File: src/rtl/mem_arb_pkg.sv
// Shared types and defaults for the main-memory arbiter.
package mem_arb_pkg;

  typedef enum logic [1:0] {
    ARB_IDLE   = 2'd0,
    ARB_ACCESS = 2'd1,
    ARB_RESP   = 2'd2
  } arb_state_t;

  typedef enum logic {
    REQ_IF = 1'b0,
    REQ_DM = 1'b1
  } req_id_t;

  localparam int unsigned DEFAULT_STARVE_LIMIT = 4;

endpackage

File: src/rtl/mem_arb_starve_ctr.sv
// Counts consecutive fetch losses at grant time; asks for a forced fetch win at the limit.
module mem_arb_starve_ctr #(
  parameter int unsigned STARVE_LIMIT = 4
) (
  input  logic clk,
  input  logic rst,
  input  logic grant_cycle,
  input  logic if_lost,
  input  logic if_won,
  input  logic halt_sys,
  output logic force_if
);

  localparam int unsigned CNT_W = $clog2(STARVE_LIMIT + 1);
  localparam logic [CNT_W-1:0] LIMIT = CNT_W'(STARVE_LIMIT);

  logic [CNT_W-1:0] cnt_q, cnt_d;

  always_comb begin
    cnt_d = cnt_q;
    if (grant_cycle && !halt_sys) begin
      if (if_won) begin
        cnt_d = '0;
      end else if (if_lost) begin
        cnt_d = (cnt_q == LIMIT) ? cnt_q : cnt_q + 1'b1;
      end else begin
        // No fetch pending at this grant: nothing is being starved.
        cnt_d = '0;
      end
    end
  end

  always_ff @(posedge clk or posedge rst) begin
    if (rst) begin
      cnt_q <= '0;
    end else begin
      cnt_q <= cnt_d;
    end
  end

  assign force_if = (cnt_q == LIMIT);

endmodule

File: src/rtl/mem_arbiter.sv
// Arbitrates fetch and data requests onto the single-ported main memory:
// latch winner, one access cycle, one ack cycle.
module mem_arbiter
  import mem_arb_pkg::*;
#(
  parameter int unsigned ADDR_W       = 16,
  parameter int unsigned DATA_W       = 16,
  parameter int unsigned STARVE_LIMIT = DEFAULT_STARVE_LIMIT
) (
  input  logic              clk,
  input  logic              rst,
  input  logic              halt_sys,
  input  logic              if_req,
  input  logic [ADDR_W-1:0] if_addr,
  output logic              if_ack,
  input  logic              dm_req,
  input  logic              dm_we,
  input  logic [ADDR_W-1:0] dm_addr,
  input  logic [DATA_W-1:0] dm_wdata,
  output logic              dm_ack,
  output logic [DATA_W-1:0] rdata,
  output logic              misaligned,
  output logic              mem_write_en,
  output logic [ADDR_W-1:0] mem_address,
  output logic [DATA_W-1:0] mem_write_data,
  input  logic [DATA_W-1:0] mem_data_out
);

  arb_state_t        state_q, state_d;
  req_id_t           id_q, id_d;
  logic [ADDR_W-1:0] addr_q, addr_d;
  logic              we_q, we_d;
  logic [DATA_W-1:0] wdata_q, wdata_d;
  logic              mis_q, mis_d;
  logic [DATA_W-1:0] rdata_q, rdata_d;

  logic grant_cycle, win_if, force_if;

  assign grant_cycle = (state_q == ARB_IDLE) && (if_req || dm_req);
  assign win_if      = if_req && (!dm_req || force_if);

  mem_arb_starve_ctr #(
    .STARVE_LIMIT(STARVE_LIMIT)
  ) u_starve (
    .clk        (clk),
    .rst        (rst),
    .grant_cycle(grant_cycle),
    .if_lost    (if_req && !win_if),
    .if_won     (win_if),
    .halt_sys   (halt_sys),
    .force_if   (force_if)
  );

  always_comb begin
    state_d = state_q;
    id_d    = id_q;
    addr_d  = addr_q;
    we_d    = we_q;
    wdata_d = wdata_q;
    mis_d   = mis_q;
    rdata_d = rdata_q;
    if (!halt_sys) begin
      case (state_q)
        ARB_IDLE: begin
          if (grant_cycle) begin
            state_d = ARB_ACCESS;
            if (win_if) begin
              id_d   = REQ_IF;
              addr_d = {if_addr[ADDR_W-1:1], 1'b0};
              we_d   = 1'b0;
              mis_d  = if_addr[0];
            end else begin
              id_d    = REQ_DM;
              addr_d  = {dm_addr[ADDR_W-1:1], 1'b0};
              we_d    = dm_we;
              wdata_d = dm_wdata;
              mis_d   = dm_addr[0];
            end
          end
        end
        ARB_ACCESS: begin
          rdata_d = mem_data_out;
          state_d = ARB_RESP;
        end
        ARB_RESP: state_d = ARB_IDLE;
        default:  state_d = ARB_IDLE;
      endcase
    end
  end

  always_comb begin
    if_ack       = 1'b0;
    dm_ack       = 1'b0;
    misaligned   = 1'b0;
    mem_write_en = 1'b0;
    if (!halt_sys) begin
      mem_write_en = (state_q == ARB_ACCESS) && we_q;
      if (state_q == ARB_RESP) begin
        if_ack     = (id_q == REQ_IF);
        dm_ack     = (id_q == REQ_DM);
        misaligned = mis_q;
      end
    end
  end

  assign mem_address    = addr_q;
  assign mem_write_data = wdata_q;
  assign rdata          = rdata_q;

  always_ff @(posedge clk or posedge rst) begin
    if (rst) begin
      state_q <= ARB_IDLE;
      id_q    <= REQ_IF;
      addr_q  <= '0;
      we_q    <= 1'b0;
      wdata_q <= '0;
      mis_q   <= 1'b0;
      rdata_q <= '0;
    end else begin
      state_q <= state_d;
      id_q    <= id_d;
      addr_q  <= addr_d;
      we_q    <= we_d;
      wdata_q <= wdata_d;
      mis_q   <= mis_d;
      rdata_q <= rdata_d;
    end
  end

endmodule

File: config.mk
export PLATFORM = ihp-sg13g2
export DESIGN_NAME = mem_arbiter
export DESIGN_NICKNAME = d
export VERILOG_FILES = /design/src/rtl/mem_arb_pkg.sv /design/src/rtl/mem_arb_starve_ctr.sv /design/src/rtl/mem_arbiter.sv
export SDC_FILE = /design/constraint.sdc
export NUM_CORES = 1
export LEC_CHECK = 0
export BUFFER_PORTS_ARGS = -buffer_cell sg13g2_buf_2
export CAP_MARGIN = 25
export CORE_ASPECT_RATIO = 0.7
export CORE_MARGIN = 20
export CORE_UTILIZATION = 52
export CTS_BUF_LIST = sg13g2_buf_16
export DETAILED_ROUTE_END_ITERATION = 10
export MAX_ROUTING_LAYER = Metal4
export PLACE_DENSITY_LB_ADDON = 0.3
export SLEW_MARGIN = 10
export SYNTH_ARGS = -nofsm -noshare
export SYNTH_HDL_FRONTEND = slang
export SYNTH_HIERARCHICAL = 1
export SYNTH_SLANG_ARGS = --single-unit
export TNS_END_PERCENT = 100
File: constraint.sdc
create_clock -name clk -period 2.8 [get_ports clk]
set_input_delay 0.14 -clock clk [delete_from_list [all_inputs] [get_ports clk]]
set_output_delay 0.14 -clock clk [all_outputs]
set_load 0.01 [all_outputs]
File: ihp-sg13g2_excerpts/config.mk
# From ihp-sg13g2/config.mk (excerpt)
# A value set with ?= is a default, which the design's own settings replace.
export DONT_USE_CELLS += \
sg13g2_lgcp_1 \
sg13g2_sighold \
sg13g2_slgcp_1 \
sg13g2_dfrbp_2
export CORE_MARGIN ?= 17.5
export PLACE_DENSITY ?= 0.65
export MIN_ROUTING_LAYER    ?= Metal2
export MAX_ROUTING_LAYER    ?= Metal5
File: ihp-sg13g2_excerpts/tech.lef
# From ihp-sg13g2/lef/sg13g2_tech.lef (excerpt)
LAYER Metal1
  TYPE ROUTING ;
  DIRECTION HORIZONTAL ;
  PITCH 0.42 ;
  WIDTH 0.16 ;
END Metal1
LAYER Metal2
  TYPE ROUTING ;
  DIRECTION VERTICAL ;
  PITCH 0.48 ;
  WIDTH 0.20 ;
END Metal2
LAYER Metal3
  TYPE ROUTING ;
  DIRECTION HORIZONTAL ;
  PITCH 0.42 ;
  WIDTH 0.20 ;
END Metal3
LAYER Metal4
  TYPE ROUTING ;
  DIRECTION VERTICAL ;
  PITCH 0.48 ;
  WIDTH 0.20 ;
END Metal4
LAYER Metal5
  TYPE ROUTING ;
  DIRECTION HORIZONTAL ;
  PITCH 0.42 ;
  WIDTH 0.20 ;
END Metal5
# From ihp-sg13g2/lef/sg13g2_stdcell.lef (excerpt)
SITE CoreSite
  CLASS CORE ;
  SIZE 0.48 BY 3.78 ;
END CoreSite
File: ihp-sg13g2_excerpts/setRC.tcl
# From ihp-sg13g2/setRC.tcl (excerpt)
# Resistance in kohm and capacitance in pF, per um of wire. Final timing uses extracted values instead.
set_layer_rc -layer Metal2 -resistance 2.53519E-03 -capacitance 1.69121E-04
set_layer_rc -layer Metal3 -resistance 1.54329E-03 -capacitance 1.82832E-04
set_layer_rc -layer Metal4 -resistance 6.31424E-04 -capacitance 1.66454E-04
set_layer_rc -layer Metal5 -resistance 6.84051E-04 -capacitance 8.57431E-05
set_wire_rc -signal -resistance 2.07259E-03 -capacitance 1.73072E-04
set_wire_rc -clock -resistance 2.48603E-03 -capacitance 1.44812E-04
File: ihp-sg13g2_excerpts/cells.lib
/* An excerpt, not the whole library; the values are those that the flow read. Cells: for some kinds
   of gate, the type with the most total area after synthesis of run 1. It also covers part of the
   worst setup path after synthesis of run 1. Delay tables are given for some arcs of that path, cut
   to the rows and columns near its slews and loads. Where several tables fit an arc's edges, the
   slowest sets its delay; tables that set no delay on this path are left out. Other cells,
   attributes and tables are omitted. */
/* ihp-sg13g2/lib/sg13g2_stdcell_typ_1p20V_25C.lib */
library (sg13g2_stdcell_typ_1p20V_25C) {
  delay_model : table_lookup;
  capacitive_load_unit (1,pf);
  leakage_power_unit : "1pW";
  time_unit : "1ns";
  voltage_unit : "1V";
  nom_temperature : 25;
  nom_voltage : 1.2;
  operating_conditions (sg13g2_stdcell_typ_1p20V_25C) {
    process : 1;
    temperature : 25;
    voltage : 1.2;
  }
  lu_table_template (TIMING_DELAY_7x7ds1) {
    variable_1 : input_net_transition;
    variable_2 : total_output_net_capacitance;
  }
  cell (sg13g2_a21o_1) {
    area : 12.7008;
    pin (X) {
      direction : "output";
      function : "((A1*A2)+B1)";
      timing () {
        related_pin : "B1";
        timing_sense : positive_unate;
        timing_type : combinational;
        when : "(A1 * !A2)";
        cell_fall (TIMING_DELAY_7x7ds1) {
          index_1 ("0.0186, 0.0966, 0.174");
          index_2 ("0.001, 0.0234");
          values ( \
            "0.0901402, 0.154753", \
            "0.12255, 0.187535", \
            "0.146158, 0.212662" \
          );
        }
      }
    }
    pin (A1) {
      direction : "input";
      capacitance : 0.00271758;
    }
    pin (A2) {
      direction : "input";
      capacitance : 0.00280734;
    }
    pin (B1) {
      direction : "input";
      capacitance : 0.00263163;
    }
  }
  cell (sg13g2_and2_1) {
    area : 9.072;
    cell_leakage_power : 137.61;
    pin (X) {
      direction : "output";
      function : "(A*B)";
    }
    pin (A) {
      direction : "input";
      capacitance : 0.00254256;
    }
    pin (B) {
      direction : "input";
      capacitance : 0.00253612;
    }
  }
  cell (sg13g2_buf_16) {
    area : 45.36;
    pin (X) {
      direction : "output";
      function : "A";
      timing () {
        related_pin : "A";
        timing_sense : positive_unate;
        timing_type : combinational;
        cell_fall (TIMING_DELAY_7x7ds1) {
          index_1 ("0.0186, 0.0966, 0.174");
          index_2 ("0.001, 0.3744");
          values ( \
            "0.0631229, 0.12956", \
            "0.100157, 0.167888", \
            "0.124746, 0.194519" \
          );
        }
      }
    }
    pin (A) {
      direction : "input";
      capacitance : 0.0170499;
    }
  }
  cell (sg13g2_buf_8) {
    area : 23.5872;
    cell_leakage_power : 692.69;
    pin (X) {
      direction : "output";
      function : "A";
    }
    pin (A) {
      direction : "input";
      capacitance : 0.00856578;
    }
  }
  cell (sg13g2_dfrbpq_1) {
    area : 48.9888;
    cell_leakage_power : 510.516;
    pin (Q) {
      direction : "output";
      function : "IQ";
      timing () {
        related_pin : "CLK";
        timing_sense : non_unate;
        timing_type : rising_edge;
        cell_fall (TIMING_DELAY_7x7ds1) {
          index_1 ("0.0186, 0.0966");
          index_2 ("0.001, 0.0234");
          values ( \
            "0.154285, 0.209118", \
            "0.191894, 0.246853" \
          );
        }
      }
    }
    pin (CLK) {
      direction : "input";
      capacitance : 0.00276968;
    }
    pin (D) {
      direction : "input";
      capacitance : 0.00141962;
    }
    pin (RESET_B) {
      direction : "input";
      capacitance : 0.00508666;
    }
    ff (IQ,IQN) {
      clear : "RESET_B'";
      clocked_on : "CLK";
      next_state : "D";
    }
  }
  cell (sg13g2_inv_1) {
    area : 5.4432;
    cell_leakage_power : 63.0032;
    pin (Y) {
      direction : "output";
      function : "!(A)";
      timing () {
        related_pin : "A";
        timing_sense : negative_unate;
        timing_type : combinational;
        cell_rise (TIMING_DELAY_7x7ds1) {
          index_1 ("0.0186, 0.0966");
          index_2 ("0.001, 0.0234, 0.039");
          values ( \
            "0.0205647, 0.0848969, 0.128137", \
            "0.0398334, 0.127379, 0.172342" \
          );
        }
      }
    }
    pin (A) {
      direction : "input";
      capacitance : 0.00286745;
    }
  }
  cell (sg13g2_mux2_1) {
    area : 18.144;
    cell_leakage_power : 246.339;
    pin (X) {
      direction : "output";
      function : "(!S*A0)+(S*A1)";
    }
    pin (A0) {
      direction : "input";
      capacitance : 0.00278055;
    }
    pin (A1) {
      direction : "input";
      capacitance : 0.00288461;
    }
    pin (S) {
      direction : "input";
      capacitance : 0.00505031;
    }
  }
  cell (sg13g2_nor3_2) {
    area : 16.3296;
    pin (Y) {
      direction : "output";
      function : "!(A+B+C)";
      timing () {
        related_pin : "B";
        timing_sense : negative_unate;
        timing_type : combinational;
        cell_rise (TIMING_DELAY_7x7ds1) {
          index_1 ("0.0186, 0.0966, 0.174");
          index_2 ("0.001, 0.0468");
          values ( \
            "0.0646975, 0.269395", \
            "0.0892436, 0.298488", \
            "0.103805, 0.324675" \
          );
        }
      }
    }
    pin (A) {
      direction : "input";
      capacitance : 0.00575969;
    }
    pin (B) {
      direction : "input";
      capacitance : 0.0057518;
    }
    pin (C) {
      direction : "input";
      capacitance : 0.00557185;
    }
  }
  cell (sg13g2_or2_1) {
    area : 9.072;
    pin (X) {
      direction : "output";
      function : "(A+B)";
      timing () {
        related_pin : "B";
        timing_sense : positive_unate;
        timing_type : combinational;
        cell_rise (TIMING_DELAY_7x7ds1) {
          index_1 ("0.0186, 0.0966");
          index_2 ("0.001, 0.0234");
          values ( \
            "0.0521907, 0.117816", \
            "0.0863646, 0.152687" \
          );
        }
      }
    }
    pin (A) {
      direction : "input";
      capacitance : 0.00246875;
    }
    pin (B) {
      direction : "input";
      capacitance : 0.00229712;
    }
  }
}
=== After elaboration in Yosys (flattened, before gate mapping) ===
Cells that the tools add are included.

* Memories kept: 0
* ROM bits: 0
* Bits in latches: 0
* Bits in writable memories: 0
* Flip-flop bits (word level): 56
* Input port bits: 70

* Magnitude comparators: 0
* Reduce and logical (&&, ||, !) cells: 16
* Divide/modulo/power cells: 0
* Bitwise operators: 3
* $add $sub $neg: 1
* Shifts and indexed selects: 0
* Equality and inequality tests: 5
* Multipliers: 0
* Multiplexer cells: 16

{| class="wikitable"
|+ Operator list
! operator !! number
|-
| two-way mux 16 bit || 1
|-
| two-way mux 1 bit || 10
|-
| two-way mux 3 bit || 3
|-
| AND reduction 2 bit || 3
|-
| logical AND 1 bit || 5
|-
| case mux 2 bit (2 select lines) || 1
|-
| AND reduction 4 bit || 1
|-
| adder 3 x 1 -> 3 bit, second input constant || 1
|-
| == test 3 bit, second input constant || 1
|-
| zero test 1 bit || 3
|-
| inequality test 3 bit, second input constant || 1
|-
| NOT 1 bit || 3
|-
| AND reduction 3 bit || 1
|-
| == test 2 x 1 -> 1 bit, second input constant || 1
|-
| == test 2 bit, second input constant || 1
|-
| zero test 2 bit || 1
|-
| logical OR 1 bit || 2
|-
| two-way mux 2 bit || 1
|-
| inequality test 2 x 1 -> 1 bit, second input constant || 1
|}

=== Logic depth before layout (Yosys ltp) ===
Gate-level depths: netlist of run 1.

* Depth in word-level cells: 7
* Depth in mapped cells: 11

=== Hierarchy ===
The synthesis of run 1 kept the hierarchy.

{| class="wikitable"
|+ Modules (own cells, without submodules)
! module !! cells each !! times used !! area an instance (um^2)
|-
| mem_arbiter || 153 || 1 || 4125.9
|-
| mem_arb_starve_ctr || 20 || 1 || 317.5
|}

=== Least setup slack after synthesis of run 1 ===
Ideal clock, no wire load.

* Path type: reg2reg
* From: register u_starve.cnt_q[0]
* To: register u_starve.cnt_q[0]
* Clock period less this slack: 1.119 ns
* Cell stages (with the launch flop): 11
* Arrival: 1.000 ns
* Data required time: 2.681 ns
* Setup slack: 1.681 ns
* Buffers on the path: 2
* Path through: dfrbpq_1 nor3_2 nand2b_1 nand2_2 buf_8 buf_16 inv_1 nand2b_2 or2_1 nor3_2 a21o_1

* Longest elaborated chain between the ends: 7
* Elaborated cells between the ends (all ways): 11

{| class="wikitable"
|+ RTL lines
! what !! line !! source
|-
| from (decl) || mem_arb_starve_ctr.sv:17 || <nowiki>logic [CNT_W-1:0] cnt_q, cnt_d;</nowiki>
|-
| from (signal assigned) || mem_arb_starve_ctr.sv:37 || <nowiki>cnt_q <= cnt_d;</nowiki>
|-
| == test 3 bit (*) || mem_arb_starve_ctr.sv:41 || <nowiki>assign force_if = (cnt_q == LIMIT);</nowiki>
|-
| net force_if || mem_arbiter.sv:37 || <nowiki>logic grant_cycle, win_if, force_if;</nowiki>
|-
| logical OR 1 bit (*) || mem_arbiter.sv:40 || <nowiki>assign win_if = if_req && (!dm_req || force_if);</nowiki>
|-
| logical AND 1 bit (*) || mem_arbiter.sv:40 ||
|-
| net win_if || mem_arbiter.sv:37 ||
|-
| zero test 1 bit || mem_arbiter.sv:48 || <nowiki>.if_lost (if_req && !win_if),</nowiki>
|-
| logical AND 1 bit || mem_arbiter.sv:48 ||
|-
| inequality test 3 bit (no source line) / two-way mux 3 bit (equally long branches) || -- ||
|-
| AND reduction 2 bit (no source line) / two-way mux 3 bit (equally long branches) || -- ||
|}

The timed path passes the listed nets; every way through them passes the cells marked *. The select of a mux whose other input is x is not followed.
A chain may end at the register's enable or synchronous reset.

=== Worst setup path after layout of run 1 ===
* From: register u_starve.cnt_q[0]
* To: register u_starve.cnt_q[2]

Same word-level chain as after synthesis.

=== Cells and area after synthesis of run 1, for the excerpt's cell types ===
{| class="wikitable"
|+ Cells by type
! cell !! number !! area of all instances (um^2)
|-
| dfrbpq_1 || 55 || 2694.4
|-
| mux2_1 || 64 || 1161.2
|-
| buf_8 || 3 || 70.8
|-
| inv_1 || 10 || 54.4
|-
| and2_1 || 5 || 45.4
|-
| buf_16 || 1 || 45.4
|-
| a21o_1 || 3 || 38.1
|-
| nor3_2 || 2 || 32.7
|-
| or2_1 || 1 || 9.1
|-
| other types (16) || 29 || 292.1
|-
| total || 173 || 4443.5
|}

=== Slew, load and delay along the worst setup path after synthesis of run 1 ===
Ideal clock, no wire load.

* Path type: reg2reg
* Launch clock arrival: 0.0000 ns

{| class="wikitable"
|+ Arc by arc
! cell !! pins !! edge in and out !! input slew (ns) !! load (pF) !! arc delay (ns)
|-
| dfrbpq_1 || CLK to Q || rise to fall || 0.0000 || 0.0231 || 0.1993
|-
| nor3_2 || B to Y || fall to rise || 0.0777 || 0.0109 || 0.1285
|-
| nand2b_1 || A_N to Y || rise to rise || 0.1105 || 0.0090 || 0.1127
|-
| nand2_2 || B to Y || rise to fall || 0.0511 || 0.0084 || 0.0605
|-
| buf_8 || A to X || fall to fall || 0.0401 || 0.0568 || 0.0930
|-
| buf_16 || A to X || fall to fall || 0.0372 || 0.0457 || 0.0799
|-
| inv_1 || A to Y || fall to rise || 0.0251 || 0.0022 || 0.0258
|-
| nand2b_2 || A_N to Y || rise to rise || 0.0188 || 0.0088 || 0.0796
|-
| or2_1 || B to X || rise to rise || 0.0358 || 0.0092 || 0.0838
|-
| nor3_2 || B to Y || rise to fall || 0.0484 || 0.0026 || 0.0384
|-
| a21o_1 || B1 to X || fall to fall || 0.0360 || 0.0014 || 0.0986
|}

* Arrival: 1.0002 ns
* Data required time: 2.6810 ns
* Setup slack: 1.6808 ns

==> results_dict.tcl, run 1 <==
set metrics [dict create \
    synthCells 173 \
    dieWidth_um 150.5 \
    crit_path_end_kind "flip-flop" \
    ant_nets 0 \
    r2r_start "u_starve/cnt_q[0]" \
    die_h_um 117.3 \
    setup_tns_ps 0 \
    pin_count 122 \
    finalWeightedCongestion 0.7348 \
    cp_data_arrival_time_ps 1430 \
    seq_area_frac_synth_pct 60.64 \
    p_leak_nw 179.4 \
    cts-root-buf "buf_16" \
    cts_tree "done" \
    finalSetupViolCount 0 \
    synth_xor_area_share_pct 0 \
    crit_type "flip-flop to flip-flop" \
    avgSynthCellArea_um2 25.68 \
    taps 0 \
    cts_max_level 3 \
    placed_cell_area_mm2 0.005485 \
    fin_crit_ps 1396 \
    holdBufCountCts 0 \
    wl_um 9555 \
    finClkSkew_ps 3.489 \
    num_vias 1724 \
    dp.cells 301 \
    drc 0 \
    worst_slew_pin_slew_ps 261.1 \
    yosys-mux-area-fraction_pct 26.13 \
    diodes 0 \
    synth_cell_types 25 \
    start_util_pct 56.29 \
    period_share_pct 49.87 \
    max-slew-margin-rel_pct 89.59 \
    hp-start "dm_we" \
    clk_transition_reported_paths_ps 20 \
    grt_max_degree 9 \
    drive_gt1_share_pct 43.73 \
    post-place-ws_ps 1428 \
    post_cts_resize_count 0 \
    holdCritPathClass "primary input to flip-flop" \
    required_ps 2830 \
    crit_fanout 8 \
    final_cell_area_mm2 0.005899 \
    portBuffers 120 \
    yosys_register_bits 55 \
    drt_iter0_markers 65 \
    powerDensity_mw_per_mm2 519.9 \
    wl_per_cell_um 30.72 \
    antenna_found_initial 0 \
    via_per_inst 5.543 \
    wl_metal4_um 31 \
    run_status "complete, no violations" \
    peakVddDrop_uv 4554 \
    clockBufferDepth 2 \
    ys_warn_count 4 \
    grt_pass1_wl_um 13830 \
    layout_setup_ws_ps 1404 \
    nets 382 \
    synth-simple-area-share_pct 5.717 \
    core.rowCount 19 \
    overflow 0 \
    maxSlewViolCount 0 \
    report.final.hold_viol_count 0 \
    clock_latency_ps 160 \
    fill_cells 312 \
    cts_setup_buffers 0 \
    max_freq_mhz 716.2 \
    drt-metal2-wl_um 5235 \
    dr_wl_metal3_um 4288 \
    final_util_pct 74.72 \
    clock_sinks 55 \
    final_cells 311 \
    synth_compound_area_share_pct 2.287 \
    rsz0062_at_grt "false" \
    drv_cap 0 \
    coreArea_mm2 0.007894 \
    syn-cell-area_mm2 0.004443 \
    cts_made_buffers 9 \
    area_growth_pct 32.75 \
    synth_comb_area_leader "multiplexers" \
    crit_path_start_kind "flip-flop" \
    crit_start "u_starve/cnt_q[0]" \
    synth_nets 243 \
    drv_fanout 0 \
    grt_use_total_pct 10.04 \
    dieArea_mm2 0.01766 \
    grt_pass1_vias 1913 \
    hpwl_um 7957 \
    first_pass_iters 4 \
]
[sequential cells by signal, summed over array words and instances (netlist names)]
| register | cells |
|---|---|
| u_starve/cnt_q | 3 |
| rdata | 16 |
| mis_q | 1 |
| state_q | 2 |
| mem_write_data | 16 |
| id_q | 1 |
| we_q | 1 |
| mem_address | 15 |
[kinds of logic (layout without fill, tap and decap cells)]
family	after synthesis	in the layout
AO/OA/AOI/OAI	10	10
multiplexers	64	64
other	1	1
buffers and inverters	19	157
AND/OR/NAND/NOR	24	24
flip-flops	55	55
[placed cells by master (no fill, tap or decap), types with 2 or more instances in the layout]
master | netlist | layout
buf_2 | 2 | 120
mux2_1 | 64 | 64
o21ai_1 | 5 | 5
a21o_1 | 3 | 3
nand2b_2 | 2 | 2
nor3_1 | 3 | 3
nor3_2 | 2 | 2
dfrbpq_1 | 55 | 55
inv_1 | 10 | 11
nand2_1 | 2 | 2
a21oi_1 | 2 | 2
buf_1 | 1 | 17
and2_1 | 5 | 5
buf_16 | 1 | 9
nand3_1 | 2 | 2
nor2_1 | 2 | 2
[where the power goes]
part	switching, mW	internal, mW
Combinational	0.291	0.406
Sequential	0.129	1.56
Clock	0.212	0.468
Total	0.632	2.43
[Yosys cell counts]
library cell	n	share of area [%]
nand2_1	2	0.33
a21oi_1	2	0.41
nor2_2	1	0.24
nand2b_2	2	0.65
buf_16	1	1.0
nand3_1	2	0.41
o21ai_1	5	1.0
nand4_1	1	0.24
buf_8	3	1.6
dfrbpq_1	55	61
or2_1	1	0.20
a21o_1	3	0.86
and2_1	5	1.0
mux2_1	64	26
inv_1	10	1.2
buf_1	1	0.16
nand2_2	1	0.24
nor3_2	2	0.73
tielo	1	0.16
buf_4	2	0.65
nor4_2	1	0.49
nor2_1	2	0.33
nor3_1	3	0.61
nand2b_1	1	0.20
buf_2	2	0.41
[final cells by class]
type | count | area, um^2 | area share (%)
Sequential cell | 55 | 2694 | 45.68
Multi-Input combinational cell | 98 | 1517 | 25.72
Timing Repair Buffer | 137 | 1212 | 20.55
Clock buffer | 9 | 408.2 | 6.921
Inverter | 10 | 54.43 | 0.9228
Tie cell | 1 | 7.258 | 0.1230
Clock inverter | 1 | 5.443 | 0.09228
[critical path, stage by stage, from the launching register on]
cell and delay (ps):
dfrbpq_1 230, nor3_2 150, nand2b_1 120, nand2_2 120, buf_1 200, inv_1 60
nand2b_2 100, a21oi_1 50, o21ai_1 150, o21ai_1 80
[layer usage]
metal / global-route usage [%] / vias up / part of all wire (%)
Metal1: - / 919 / -
Metal2: 18.03 / 794 / 55
Metal3: 11.67 / 11 / 45
Metal4: 0 / 0 / 0.32
Metal5: - / - / 0
[worst paths after layout]
check | cells past startpoint | endpoint | slack (ps)
max | 9 | u_starve/cnt_q[2] | 1400
min | 3 | we_q | 150
max reg2reg | 9 | u_starve/cnt_q[2] | 1400
min reg2reg | 2 | we_q | 310
max in group asynchronous | 5 | mem_write_data[8] | 1760
min in group asynchronous | 2 | u_starve/cnt_q[0] | 230
[through the flow]
step                      hold slack [ps]  power, mW
final                               150.4      3.067
after global routing                153.9      3.183
after global placement              287.5      2.381
after floorplan                     238.8      2.038
after CTS                           143.9      3.094
after detailed placement            299.0      2.402
Power figures use the tool's default switching activity.
==> run 2, diff against run 1 <==
- CORE_UTILIZATION: 52 -> 48
- clock period: 2.8 -> 1.3 ns (I/O delays scaled with it)
==> run 2 against run 1 <==
  * Setup slack got worse by 1300 ps
  * Largest power group unchanged
  * Register-to-register slack got worse by 1300 ps
  * Count of clock-buffer cells in the layout did not move
  * Final cell count rose by 1.3%
  * Flip-flop and latch count did not move
  * Via count fell by 1.0%
  * Highest routed layer unchanged
  * Core utilization fell by 6.1 points
==> results_dict.tcl, run 2 (synthesis results as in run 1) <==
set metrics [dict create \
    run_status "complete, no violations" \
    dr_wl_metal3_um 4165 \
    powerDensity_mw_per_mm2 1108 \
    crit_path_start_kind "flip-flop" \
    finClkSkew_ps 5.284 \
    p_total_mw 6.596 \
    clock_sinks 55 \
    nets 386 \
    portBuffers 120 \
    finalWeightedCongestion 0.7311 \
    wl_metal4_um 78 \
    start_util_pct 51.23 \
    required_ps 1240 \
    crit_path_cell_trace "inv_1, nor3_1, buf_2, and2_1, buf_2" \
    taps 0 \
    cts_setup_buffers 0 \
    clockBufferDepth 2 \
    overflow 0 \
    peakVddDrop_uv 16100 \
    holdBufCountCts 0 \
    num_vias 1706 \
    post_cts_resize_count 0 \
    crit_fanout 8 \
    max_freq_mhz 869.9 \
    wl_um 9192 \
    rsz0062_at_grt "false" \
    area_growth_pct 33.97 \
    fill_cells 392 \
    fin_crit_ps 1150 \
    drv_fanout 0 \
    worst_slew_pin_slew_ps 313.8 \
    drc 0 \
    clock_latency_ps 160 \
    cts_max_level 3 \
    grt_pass1_wl_um 13310 \
    cts_tree "done" \
    setup_tns_ps 0 \
    crit_path_end_kind "primary output" \
    core.rowCount 20 \
    via_per_inst 5.416 \
    hpwl_um 7650 \
    grt_max_degree 9 \
    path_common_cell "buf_2" \
    diodes 0 \
    cp_slowest_cell "dfrbpq_1" \
    maxSlewViolCount 0 \
    antenna_found_initial 0 \
    pin_count 122 \
    cts-root-buf "buf_16" \
    drive_gt1_share_pct 45.08 \
    wl_per_cell_um 29.18 \
    holdCritPathClass "primary input to flip-flop" \
    p_leak_nw 222.4 \
    max-slew-margin-rel_pct 87.49 \
    clk_transition_reported_paths_ps 20 \
    drt-metal2-wl_um 4948 \
    cp_data_arrival_time_ps 1080 \
    final_common_cell "buf_2" \
    first_pass_iters 4 \
    crit_type "flip-flop to primary output" \
    period_share_pct 88.43 \
    dieWidth_um 155 \
    report.final.hold_viol_count 0 \
    drv_cap 0 \
    ant_nets 0 \
    coreArea_mm2 0.008673 \
    finalSetupViolCount 0 \
    grt_pass1_vias 1912 \
    cts_made_buffers 9 \
    die_h_um 120.5 \
    grt_use_total_pct 9.449 \
    layout_common_cells "buf_2, mux2_1, dfrbpq_1" \
    drt_iter0_markers 27 \
    ff_latch_area_mm2 0.002694 \
    multiInputGateArea_mm2 0.001517 \
    dieArea_mm2 0.01868 \
    critPathMaxStageDelay_ps 230 \
]
==> run 2: area by class of cell <==
cell class	instances	area share, %
clock buffers	9	6.858
clock inverters	1	0.09144
inverters	10	0.9144
multi-input cells	98	25.48
flip-flops and latches	55	45.26
tie cells	1	0.1219
repair buffers	141	21.27
==> run 2: worst max-delay path, delay by kind of cell (launching register included) <==
kind | cells | cell delay [ps]
simple gates | 2 | 340
buf+inv | 3 | 350
flops | 1 | 230
==> run 2: per-stage QoR <==
step / cells / util (%) / worst slack [ps] / hold slack [ps] / cell area [um^2]
2_1_floorplan: 173 / - / 117.0 / 163.8 / 4443
3_3_place_gp: 305 / 63.87 / 183.5 / 239.9 / 5539
3_5_place_dp: 305 / 63.87 / 146.6 / 236.2 / 5539
4_1_cts: 315 / 68.64 / 111.3 / 62.52 / 5953
5_1_grt: 315 / 68.64 / 41.81 / 67.04 / 5953
6_report: 315 / 68.64 / 150.4 / 70.36 / 5953
==> run 2: layer usage <==
metal / GRT usage, % / vias to the layer above / share of wire [%]
Metal5: - / - / 0
Metal1: - / 931 / -
Metal4: 0 / 0 / 0.85
Metal3: 10.89 / 7 / 45
Metal2: 16.95 / 768 / 54
==> run 2: path summary, 6_finish.rpt <==
kind,from,endpoint,cells after the start,slack [ps]
max,state_q[0],mem_write_en,5,150
min,dm_we,we_q,3,70
max reg2reg,u_starve/cnt_q[0],mem_write_data[3],5,150
min reg2reg,u_starve/cnt_q[2],u_starve/cnt_q[2],2,290
max in group asynchronous,rst,mem_write_data[2],4,680
min in group asynchronous,rst,u_starve/cnt_q[0],2,150
==> run 2: where the power goes <==
part	switching [mW]	internal, mW	total [mW]
logic	0.616	0.891	1.51
registers	0.263	3.36	3.62
clock network	0.458	1.01	1.47
total	1.34	5.26	6.60
